<file path="src/rtl/img_pkg.sv">
// Shared definitions for the image front end (frame loader and classifier).
//   IMG_DIM / IMG_PIXELS : frame geometry (28x28 = 784 binary pixels)
//   PIX_PER_WR           : pixels carried per accepted byte
//   state_t              : loader FSM states
//   frame_t              : one binary frame, bit index = row*IMG_DIM + col
// Optional macro IMG_PACKED_INPUT_EN: each byte carries 8 pre-binarized pixels.
package img_pkg;

    localparam int IMG_DIM    = 28;
    localparam int IMG_PIXELS = IMG_DIM * IMG_DIM;

`ifdef IMG_PACKED_INPUT_EN
    localparam int PIX_PER_WR = 8;
`else
    localparam int PIX_PER_WR = 1;
`endif

    typedef enum logic [1:0] {
        IDLE = 2'd0,
        LOAD = 2'd1,
        FULL = 2'd2
    } state_t;

    typedef logic [IMG_PIXELS-1:0] frame_t;

endpackage

</file>
<file path="src/rtl/img_frame_loader_pixel_binarizer.sv">
// pixel_binarizer: turns one host byte into the pixel bits it represents.
//   data_in : host byte
//   pix     : PIX_PER_WR binary pixels, pix[0] is the lowest frame index
// Grayscale build: pix = (data_in >= THRESHOLD), unsigned compare.
// IMG_PACKED_INPUT_EN build: the byte is already 8 binary pixels, passed through.
module pixel_binarizer
    import img_pkg::*;
#(
    parameter logic [7:0] THRESHOLD = 8'd128
) (
    input  logic [7:0]            data_in,
    output logic [PIX_PER_WR-1:0] pix
);

`ifdef IMG_PACKED_INPUT_EN
    assign pix = data_in;
`else
    assign pix = (data_in >= THRESHOLD);
`endif

endmodule

</file>
<file path="src/rtl/img_frame_loader.sv">
// img_frame_loader: assembles a 28x28 binary frame from a host byte stream and
// hands it to the classifier with a valid/consume handshake.
//   clk, reset (async, active low)
//   data_in, write_enable, sof : host byte stream, sof marks pixel 0
//   img_bits, img_valid         : completed frame, held until img_consume
//   img_consume                 : classifier took the frame (pulse)
//   pix_count                   : pixels accepted in the current frame
//   busy                        : frame partially loaded
//   overflow                    : sticky, a write arrived while a frame was pending
// Optional macro IMG_PACKED_INPUT_EN: 8 pre-binarized pixels per byte, 98 bytes/frame.
module img_frame_loader #(
    parameter int         IMG_DIM   = 28,
    parameter logic [7:0] THRESHOLD = 8'd128,
    parameter int         CNT_W     = 10
) (
    input  logic                         clk,
    input  logic                         reset,
    input  logic [7:0]                   data_in,
    input  logic                         write_enable,
    input  logic                         sof,
    output logic [IMG_DIM*IMG_DIM-1:0]   img_bits,
    output logic                         img_valid,
    input  logic                         img_consume,
    output logic [CNT_W-1:0]             pix_count,
    output logic                         busy,
    output logic                         overflow
);
    import img_pkg::*;

    localparam int NPIX = IMG_DIM * IMG_DIM;

    state_t                   state, state_nxt;
    logic [PIX_PER_WR-1:0]    pix;
    logic [CNT_W-1:0]         cnt_inc;
    logic [NPIX-1:0]          fresh_frame;
    logic                     restart;

    pixel_binarizer #(.THRESHOLD(THRESHOLD)) u_bin (
        .data_in (data_in),
        .pix     (pix)
    );

    assign cnt_inc     = pix_count + CNT_W'(PIX_PER_WR);
    // A new frame starts with every other position cleared.
    assign fresh_frame = NPIX'(pix);
    // First write out of IDLE, or a resync in LOAD, starts over at pixel 0.
    assign restart     = (state == IDLE) || sof;

    assign img_valid = (state == FULL);
    assign busy      = (state == LOAD);

    always_ff @(posedge clk or negedge reset) begin
        if (!reset) state <= IDLE;
        else        state <= state_nxt;
    end

    always_comb begin
        state_nxt = state;
        case (state)
            IDLE: if (write_enable) state_nxt = LOAD;
            LOAD: if (write_enable && !sof && cnt_inc == CNT_W'(NPIX)) state_nxt = FULL;
            FULL: if (img_consume) state_nxt = IDLE;
            default: state_nxt = IDLE;
        endcase
    end

    always_ff @(posedge clk or negedge reset) begin
        if (!reset) begin
            img_bits  <= '0;
            pix_count <= '0;
            overflow  <= 1'b0;
        end else begin
            case (state)
                IDLE, LOAD: begin
                    if (write_enable) begin
                        if (restart) begin
                            img_bits  <= fresh_frame;
                            pix_count <= CNT_W'(PIX_PER_WR);
                        end else begin
                            img_bits[pix_count +: PIX_PER_WR] <= pix;
                            pix_count <= cnt_inc;
                        end
                    end
                end
                FULL: begin
                    // Frame is held; any write is dropped and flagged.
                    if (write_enable) overflow <= 1'b1;
                    if (img_consume)  pix_count <= '0;
                end
                default: pix_count <= '0;
            endcase
        end
    end

endmodule

</file>
<file path="config.mk">
export PLATFORM = asap7
export DESIGN_NAME = img_frame_loader
export DESIGN_NICKNAME = d
export VERILOG_FILES = /design/src/rtl/img_pkg.sv /design/src/rtl/img_frame_loader_pixel_binarizer.sv /design/src/rtl/img_frame_loader.sv
export SDC_FILE = /design/constraint.sdc
export NUM_CORES = 1
export LEC_CHECK = 0
export BUFFER_PORTS_ARGS = -buffer_cell BUFx2_ASAP7_75t_R
export CAP_MARGIN = 5
export CELL_PAD_IN_SITES_DETAIL_PLACEMENT = 1
export CELL_PAD_IN_SITES_GLOBAL_PLACEMENT = 1
export CORE_MARGIN = 3
export CORE_UTILIZATION = 30
export CORNER = BC
export CTS_CLUSTER_DIAMETER = 8
export DETAILED_ROUTE_END_ITERATION = 10
export PLACE_DENSITY_LB_ADDON = 0.25
export SETUP_SLACK_MARGIN = 20.0
export SYNTH_ARGS = -nofsm -noshare
export SYNTH_HDL_FRONTEND = slang
export SYNTH_SLANG_ARGS = --single-unit
</file>
<file path="constraint.sdc">
# times in ps, capacitances in fF
create_clock -name clk -period 400 [get_ports clk]
set_clock_uncertainty 15 [all_clocks]
set_input_delay 80 -clock clk [delete_from_list [all_inputs] [get_ports clk]]
set_output_delay 80 -clock clk [all_outputs]
set_load 2 [all_outputs]
</file>
==> results of run 1 <==
==> how the worst min path moves through the flow <==
stage	cells after the start	endpoint	slack, ps	from
after global routing	3	overflow	12	write_enable
after floorplan	2	img_bits[100]	30	img_bits[100]
after detailed placement	2	overflow	31	overflow
after CTS	2	img_bits[479]	0.06	reset
after global placement	2	overflow	31	overflow
final	2	img_bits[479]	20	reset
==> metal layers <==
metal | global-route usage | vias up | routed length (um)
M3 | 0.217 | 4034 | 12000
M1 | - | 17196 | -
M2 | 0.267 | 31936 | 10200
M7 | 0 | - | 0
M6 | 0 | 0 | 0
M5 | 0.0209 | 4 | 740
M4 | 0.0641 | 555 | 3900
==> kinds of logic (layout without fill, tap and decap cells) <==
| kind of cell | Yosys count | in the layout | share of synthesized area |
|---|---|---|---|
| DFF | 797 | 797 | 0.487 |
| buffers and inverters | 1289 | 1974 | 0.116 |
| other | 1 | 797 | 0.0000705 |
| and+or+nand+nor | 162 | 162 | 0.0245 |
| xor gates and xnor gates | 2 | 2 | 0.000517 |
| AOI/OAI and AO/OA | 2375 | 2375 | 0.372 |
==> critical path: stages, from the launching register on <==
cell and delay, ps:
DFFASRHQNx1 84, INVx1 57, BUFx2 34
==> power groups by stage <==
stage | clock network, mW | logic (mW) | registers (mW)
after detailed placement | 0 | 1.00 | 1.68
after global routing | 5.15 | 1.06 | 1.64
after floorplan | 0 | 0.804 | 1.67
after global placement | 0 | 0.993 | 1.68
after CTS | 5.02 | 1.00 | 1.64
final | 5.00 | 1.02 | 1.64
==> synthesized netlist by cell type, drive strengths merged <==
| cell type | n |
|---|---|
| NOR3 | 1 |
| OR3 | 9 |
| AO22 | 2 |
| NAND2 | 53 |
| XNOR2 | 2 |
| OR2 | 10 |
| BUF | 489 |
| AND4 | 27 |
| TIEHI | 1 |
| AND2 | 16 |
| OA21 | 3 |
| DFFASRHQN | 797 |
| OAI21 | 786 |
| AND3 | 20 |
| AO21 | 1580 |
| OAI22 | 1 |
| AND5 | 15 |
| INV | 800 |
| AOI21 | 2 |
| OR5 | 3 |
| OR4 | 2 |
| NOR2 | 6 |
| AO32 | 1 |
==> cell usage in the layout, fill, tap and decap left out, types with 20 or more instances in the layout <==
cell type       n
NAND2x1        50
TIEHIx1       797
AO21x1       1579
BUFx3         134
BUFx24         89
AND3x1         20
AND4x1         27
BUFx2         812
OAI21x1       786
INVx1         796
DFFASRHQNx1   797
BUFx6f         57
INVx5          20
==> state kept, by name, indices dropped and copies added, names as in the netlist <==
name and flops:
state 2, overflow 1, pix_count 10, img_bits 784
==> cell type report <==
class                      count  area (um2)  area share
multi-input combinational   2539         247       0.322
tie                          797        34.9      0.0455
sequential                   797         302       0.394
inverter                     800        35.1      0.0457
timing repair buffer        1004        81.2       0.106
clock buffer                 109        42.3      0.0552
clock inverter                61        11.9      0.0155
tap                          418        12.2      0.0159
==> repair_timing <==
item,in CTS,in global routing
hold endpoints to repair,30,0
setup buffers,0,0
hold buffers,6,0
==> out/qor.yml, run 1 <==
status: "finished, final reports clean"
clock.fmax_mhz: 2820
grt_max_degree: 95
min_period_over_period: 0.888
die_y_um: 51.5
clock_latency_ps: 81
switching_share: 0.303
wl_per_cell_um: 4.11
rsz0062_at_grt: "false"
rrSetupSlack_ps: 47
power_switching_mw: 2.32
share_seq_of_total_power: 0.214
whs_ps: 20.2
grt-ovfl-total: 0
cp_data_arrival_time_ps: 260
stdcell_area_um2: 766
finalHoldViolCount: 0
critPathKind: "reg -> out"
cts_tree: "built"
drc: 0
post_cts_resized: 0
endpoint: "pix_count[3]"
start_util: 0.303
n_antenna_cell: 0
min_period_ps: 355
synthDominantCellAreaShare: 0.487
synth_area_per_cell_um2: 0.134
worstReg2RegEnd: "img_bits[132]"
worst_slack_ps: 44.9
startpoint_type: "flop"
first_pass_iters: 4
endpoint_kind: "output pin"
finalNetCount: 6043
drt_wl_total_um: 26800
first_global_vias: 45717
place_congestion: 0.574
postPlaceCellArea_um2: 712
cellPowerDensity_nw_per_um2: 9990
area_delta_synth_final_pct: 23.6
grt_pass1_wl_um: 36200
final.setup.tns_ps: 0
clk_pin_slew_ps: 12
fillers: 12160
dp_hpwl_um: 18600
min_path_type: "in -> async"
cp_max_fo: 18
ys_seq_elements: 797
coreArea_um2: 2050
setup_viol: 0
startpoint: "pix_count[3]"
vias_per_cell: 8.23
num_io_pins: 810
power_mw: 7.66
power.internal_mw: 5.34
ant_nets: 0
cts.sinks: 797
rr_worst_depth: 5
place_inst: 6349
max-slew-margin-rel: 0.0948
vias: 53725
yosysSeqAreaShare: 0.487
place_ws_ps: 51.5
ys_warn_count: 1
timing.rr.start: "pix_count[2]"
final_core_util: 0.374
synthTopCellsByArea: "DFFASRHQNx1 49%, AO21x1 22%, OAI21x1 15%, INVx1 5.6%, BUFx2 5.0%"
clock-root-buffer: "BUFx16f"
vdd_drop_max_mv: 4.76
rows: 167
yosysTopAreaCell: "DFFASRHQNx1"
drive_above_1_share: 0.199
required_ps: 305
tightest_slew_ps: 290
p_leak_nw: 368
power_frac_comb: 0.133
io_buffers: 802
die_area_um2: 2650
synth_area_um2: 620
htreeDepth: 3
p_clk_frac: 0.653
die_w_um: 51.5
cts_buffers: 91
final_cells: 6525
ctsLongestPathBuffers: 3
drtIter0Drc: 945
maxCapViolCount: 0
synth_cell_types: 26
synthCells: 4626
grt_usage: 0.116
slew_violations: 0
(Power assumes the default switching activity.)
==> run 2: changes to the inputs <==
--- a/config.mk
+++ b/config.mk
@@ -5,6 +5,7 @@
 export SDC_FILE = /design/constraint.sdc
 export NUM_CORES = 1
 export LEC_CHECK = 0
+export ABC_AREA = 1
 export BUFFER_PORTS_ARGS = -buffer_cell BUFx2_ASAP7_75t_R
 export CAP_MARGIN = 5
 export CELL_PAD_IN_SITES_DETAIL_PLACEMENT = 1
@@ -14,6 +15,7 @@
 export CORNER = BC
 export CTS_CLUSTER_DIAMETER = 8
 export DETAILED_ROUTE_END_ITERATION = 10
+export GPL_ROUTABILITY_DRIVEN = 0
 export PLACE_DENSITY_LB_ADDON = 0.25
 export SETUP_SLACK_MARGIN = 20.0
 export SYNTH_ARGS = -nofsm -noshare
==> run 2 against run 1 <==
The run now ends with slew limit unresolved; fmax rose by 4.1%; area after synthesis rose by 12%; via count fell by 3.0%; sequential cell count did not move; combinational power fell by 13%; sequential power barely moved; synthesized cell count fell by 1.5%; register-to-register slack improved by 12 ps; clock power fell by 1%; routed wire length fell by 0.95%; clock-buffer cell count rose by 3; critical endpoint is now img_bits[290].
==> out/qor.yml, run 2 <==
status: "finished with violations"
violations: "slew limit"
cp_data_arrival_time_ps: 389
htreeDepth: 3
synthDominantCellAreaShare: 0.436
clock.fmax_mhz: 2930
clk_pin_slew_ps: 11
start_util: 0.302
synthTopCellsByArea: "DFFASRHQNx1 44%, OAI22x1 16%, AOI21x1 13%, NAND2x1 8.5%, INVx1 5.1%"
yosysTopAreaCell: "DFFASRHQNx1"
setup_viol: 0
final_common_cell: "BUFx2"
drtIter0Drc: 804
grt_usage: 0.105
coreArea_um2: 2290
ctsLongestPathBuffers: 3
max-slew-margin-rel: -0.0164
p_leak_nw: 372
die_w_um: 54.1
startpoint_type: "flop"
area_delta_synth_final_pct: 18.1
drc: 0
place_ws_ps: 48.3
drive_above_1_share: 0.231
largest_reg_flops: 784
async_flop_share: 1.00
rows: 177
finalNetCount: 6057
cts_setup_buffers: 0
postPlaceCellArea_um2: 767
largest-register: "img_bits"
synth_area_per_cell_um2: 0.152
wl_per_cell_um: 4.05
yosysSeqAreaShare: 0.436
clock-root-buffer: "BUFx16f"
finalHoldViolCount: 0
synthCells: 4557
reg.largest.list: "img_bits x784, pix_count x10, state x2"
startpoint: "state[1]"
final.setup.tns_ps: 0
ys_warn_count: 1
vias_per_cell: 7.94
rsz0062_at_grt: "false"
synth_area_um2: 694
synth.most_common_cell: "INVx1"
final_cells: 6561
ys.flop_type: "DFFASRHQNx1"
grt_max_degree: 83
cts.sinks: 797
rr_worst_depth: 6
first_global_vias: 45833
worst_slack_ps: 58.7
required_ps: 447
ys_seq_elements: 797
critPathKind: "reg -> reg"
n_antenna_cell: 0
num_io_pins: 810
min_period_ps: 341
cts_tree: "built"
cellPowerDensity_nw_per_um2: 9120
timing.rr.start: "state[1]"
die_y_um: 54.1
endpoint: "img_bits[290]"
whs_ps: 20.3
grt_pass1_wl_um: 36000
worstReg2RegEnd: "img_bits[290]"
drt_wl_total_um: 26600
synth_cell_types: 38
cp_max_fo: 42
dp_hpwl_um: 18800
rrSetupSlack_ps: 59
tightest_slew_ps: 325
place_inst: 6385
ys_top_cells_by_count: "813 x INVx1, 797 x DFFASRHQNx1, 774 x OAI22x1"
io_buffers: 802
vias: 52121
stdcell_area_um2: 819
min_path_type: "in -> reg"
slew_violations: 9
maxCapViolCount: 0
final_cell_mix: "815 x BUFx2, 812 x INVx1, 797 x DFFASRHQNx1, 797 x TIEHIx1, 774 x OAI22x1"
grt-ovfl-total: 0
first_pass_iters: 4
cts_buffers: 93
endpoint_kind: "flop"
ant_nets: 0
min_period_over_period: 0.853
vdd_drop_max_mv: 5.82
die_area_um2: 2920
clock_latency_ps: 82
[run 2: changes by cell type after synthesis, moves of 27 or more]
cell / previous run / this run
BUFx4f: 0 / 74
BUFx12f: 0 / 56
AND4x1: 27 / 0
BUFx4: 0 / 27
BUFx6f: 0 / 113
BUFx2: 422 / 50
BUFx5: 0 / 37
NAND2x1: 53 / 672
AOI21x1: 2 / 772
NAND2x2: 0 / 112
AO21x1: 1580 / 14
OAI22x1: 1 / 774
OAI21x1: 786 / 4
[run 2: layout make-up]
class	instances	area (um2)
tap	443	12.9
clock buffer	112	42.6
timing repair buffer	1046	84.4
inverter	824	36.8
fill	12916	1470
clock inverter	57	9.30
multi-input combinational	2485	296
sequential	797	302
tie	797	34.9
[run 2: report_power, final]
| part | switching (mW) | internal [mW] |
|---|---|---|
| logic | 0.682 | 0.205 |
| clock network | 1.63 | 3.32 |
| registers | 0.00941 | 1.63 |
| total | 2.32 | 5.15 |
[run 2: worst max-delay path, cell delays in order (launching register included)]
cell and delay, ps:
DFFASRHQNx1 52, AND2x2 34, AND3x4 35, INVx13 15, BUFx6f 43, BUFx3 34
OAI22x1 16
[run 2: cell families after synthesis]
logic type      count (synthesis)  synth area share
simple gates                  893             0.127
other cells                     1         0.0000631
compound gates               1591             0.300
flops                         797             0.436
xor+xnor                        1          0.000231
buf+inv                      1274             0.137
[run 2: worst min path at each step]
stage	slack, ps	from	to	cells past startpoint
2_1_floorplan	21	img_bits[119]	img_bits[119]	1
3_3_place_gp	22	img_bits[87]	img_bits[87]	1
3_5_place_dp	22	img_bits[287]	img_bits[287]	1
4_1_cts	3	img_consume	state[1]	5
5_1_grt	15	img_consume	state[1]	5
6_report	20	img_consume	state[1]	5
[run 2: repair_timing]
action / in CTS / in global routing
hold endpoints to repair: 22 / 0
hold buffers: 7 / 0
endpoints found under the setup margin: 0 / 0
gates resized for setup: 0 / 0
[run 2: metrics by stage]
| step | total power, mW | util |
|---|---|---|
| 2_1_floorplan | 2.41 | - |
| 3_3_place_gp | 2.54 | 0.334 |
| 3_5_place_dp | 2.55 | 0.334 |
| 4_1_cts | 7.50 | 0.357 |
| 5_1_grt | 7.67 | 0.357 |
| 6_report | 7.47 | 0.357 |
[run 2: per-layer routing]
metal	GRT usage	wire, um
M7	0	4
M6	0	0
M5	0.0220	925
M4	0.0477	3220
M3	0.204	12200
M2	0.242	10200
==> run 3: changes to the inputs <==
==> constraint.sdc (replaced) <==
# times in ps, capacitances in fF
create_clock -name clk -period 300 [get_ports clk]
set_clock_uncertainty 15 [all_clocks]
set_input_delay 60 -clock clk [delete_from_list [all_inputs] [get_ports clk]]
set_output_delay 60 -clock clk [all_outputs]
set_load 2 [all_outputs]
==> run 3 against run 2 <==
The run now ends clean; sequential share of layout area decreased by 0.98 points; cell area rose by 2.7%; die area did not move; register-to-register slack worse by 38 ps; first-iteration DRC count rose by 9.2%; critical endpoint is now img_bits[237].
==> out/qor.yml, run 3 (synthesized netlist as in run 2, its figures left out) <==
status: "finished, final reports clean"
first_pass_iters: 5
rrSetupSlack_ps: 21
cts_tree: "built"
reg.largest.list: "img_bits x784, pix_count x10, state x2"
cp_max_fo: 60
rows: 177
critPathKind: "reg -> reg"
largest-register: "img_bits"
cp_data_arrival_time_ps: 327
rsz0062_at_grt: "true"
share_seq_of_total_power: 0.208
crit_top_cell: "BUFx6f"
coreArea_um2: 2290
grt_pass1_wl_um: 36500
first_global_vias: 46278
io_buffers: 802
timing.rr.start: "state[1]"
drtIter0Drc: 878
place_ws_ps: -27.3
wl_per_cell_um: 4.06
ctsLongestPathBuffers: 3
final.setup.tns_ps: 0
slew_violations: 0
n_antenna_cell: 0
wl_m4_um: 3210
grt_max_degree: 86
path_cells: "AND2x2 > NOR2x2 > BUFx6f > BUFx6f > AO21x1 > AO22x1"
worstReg2RegEnd: "img_bits[237]"
tightest_slew_ps: 285
cts.sinks: 797
finalNetCount: 6195
startpoint: "state[1]"
drt-m2-wl_um: 10500
power.internal_mw: 7.27
min_period_over_period: 0.930
clock.fmax_mhz: 3590
vias: 52750
stdcell_area_um2: 842
worst_path_largest_cell_delay_ps: 49
ant_nets: 0
grt-ovfl-total: 0
p_leak_nw: 401
path_buf_inv: 2
drt_wl_total_um: 27200
finalHoldViolCount: 0
grt_usage: 0.107
final_common_cell: "BUFx2"
maxCapViolCount: 0
cts_buffers: 96
die_y_um: 54.1
vdd_drop_max_mv: 6.87
setup_viol: 0
endpoint_kind: "flop"
cellPowerDensity_nw_per_um2: 12400
die_area_um2: 2920
required_ps: 348
switching_share: 0.304
p_clk_frac: 0.671
dr_wl_m3_um: 12500
min_path_type: "in -> async"
area_delta_synth_final_pct: 21.3
rr_worst_depth: 6
final_cell_mix: "818 x BUFx2, 811 x INVx1, 797 x DFFASRHQNx1, 797 x TIEHIx1, 774 x OAI22x1"
htreeDepth: 3
power_frac_comb: 0.120
num_io_pins: 810
drive_above_1_share: 0.251
startpoint_type: "flop"
die_w_um: 54.1
largest_reg_flops: 784
critical_path.slowest_cell: "DFFASRHQNx1"
clock-root-buffer: "BUFx16f"
worst_slack_ps: 21.1
start_util: 0.302
power_switching_mw: 3.18
postPlaceCellArea_um2: 779
clock_latency_ps: 87
drc: 0
crit_family: "buffers and inverters"
power_mw: 10.5
fillers: 13167
max-slew-margin-rel: 0.108
min_period_ps: 279
clk_pin_slew_ps: 10
vias_per_cell: 7.86
dp_hpwl_um: 19700
-- run 3: cell count changes in the layout (fill, tap and decap cells not counted), moves of 6 or more --
cell / previous run / this run
BUFx6f: 78 / 140
BUFx3: 159 / 207
BUFx24: 84 / 93
NAND2x1: 672 / 664
NAND2x2: 112 / 120
BUFx4f: 0 / 7
BUFx12: 7 / 13
-- run 3: how the worst max path moves through the flow --
| stage | endpoint | slack [ps] | cells past startpoint |
|---|---|---|---|
| 2_1_floorplan | img_bits[375] | 87 | 7 |
| 3_3_place_gp | img_bits[51] | -18 | 7 |
| 3_5_place_dp | img_bits[51] | -27 | 7 |
| 4_1_cts | pix_count[1] | 12 | 2 |
| 5_1_grt | img_bits[550] | 17 | 6 |
| 6_report | img_bits[237] | 21 | 6 |
-- run 3: per-layer routing --
metal | up-vias | share of wire | track usage
M1 | 17383 | - | -
M7 | - | 0 | 0
M2 | 31568 | 0.39 | 0.245
M4 | 609 | 0.12 | 0.0482
M6 | 0 | 0.00015 | 0
M5 | 4 | 0.036 | 0.0235
M3 | 3186 | 0.46 | 0.207
-- run 3: worst register-to-register path, stage delays in order (launching register included) --
cell and delay, ps:
DFFASRHQNx1 49, AND2x2 26, NOR2x2 11, BUFx6f 27
BUFx6f 45, AO21x1 70, AO22x1 16
-- run 3: per-stage QoR --
step / cells / utilization / hold slack [ps]
finish: 6707 / 0.367 / 17.8
global route: 6707 / 0.367 / 12.3
CTS: 6691 / 0.366 / 0.391
detailed placement: 6473 / 0.340 / 22.5
global placement: 6473 / 0.340 / 22.3
floorplan: 5353 / - / 21.2
-- run 3: repair_timing --
action                                  4_1_cts  5_1_grt
gates resized for setup                      29       23
endpoints found under the hold margin       294        0
cloned                                        1        2
hold buffers                                 14        0
pin swaps                                     1        2
endpoints found under the setup margin      168      230
setup buffers                                23       13
-- run 3: power groups by stage --
| stage | combinational, mW | sequential [mW] | clock (mW) |
|---|---|---|---|
| CTS | 1.23 | 2.18 | 7.06 |
| finish | 1.26 | 2.18 | 7.02 |
| global route | 1.31 | 2.18 | 7.22 |
| detailed placement | 1.21 | 2.23 | 0 |
| global placement | 1.21 | 2.23 | 0 |
| floorplan | 0.994 | 2.23 | 0 |
-- run 3: cell type report --
cell class                      count  area, um2  share of cell area
Clock buffer                      121       46.1              0.0548
Clock inverter                     59       9.04              0.0107
Inverter                          824       36.9              0.0438
Multi-Input combinational cell   2485        297               0.353
Sequential cell                   797        302               0.359
Tap cell                          443       12.9              0.0153
Tie cell                          797       34.9              0.0414
Timing Repair Buffer             1181        103               0.122
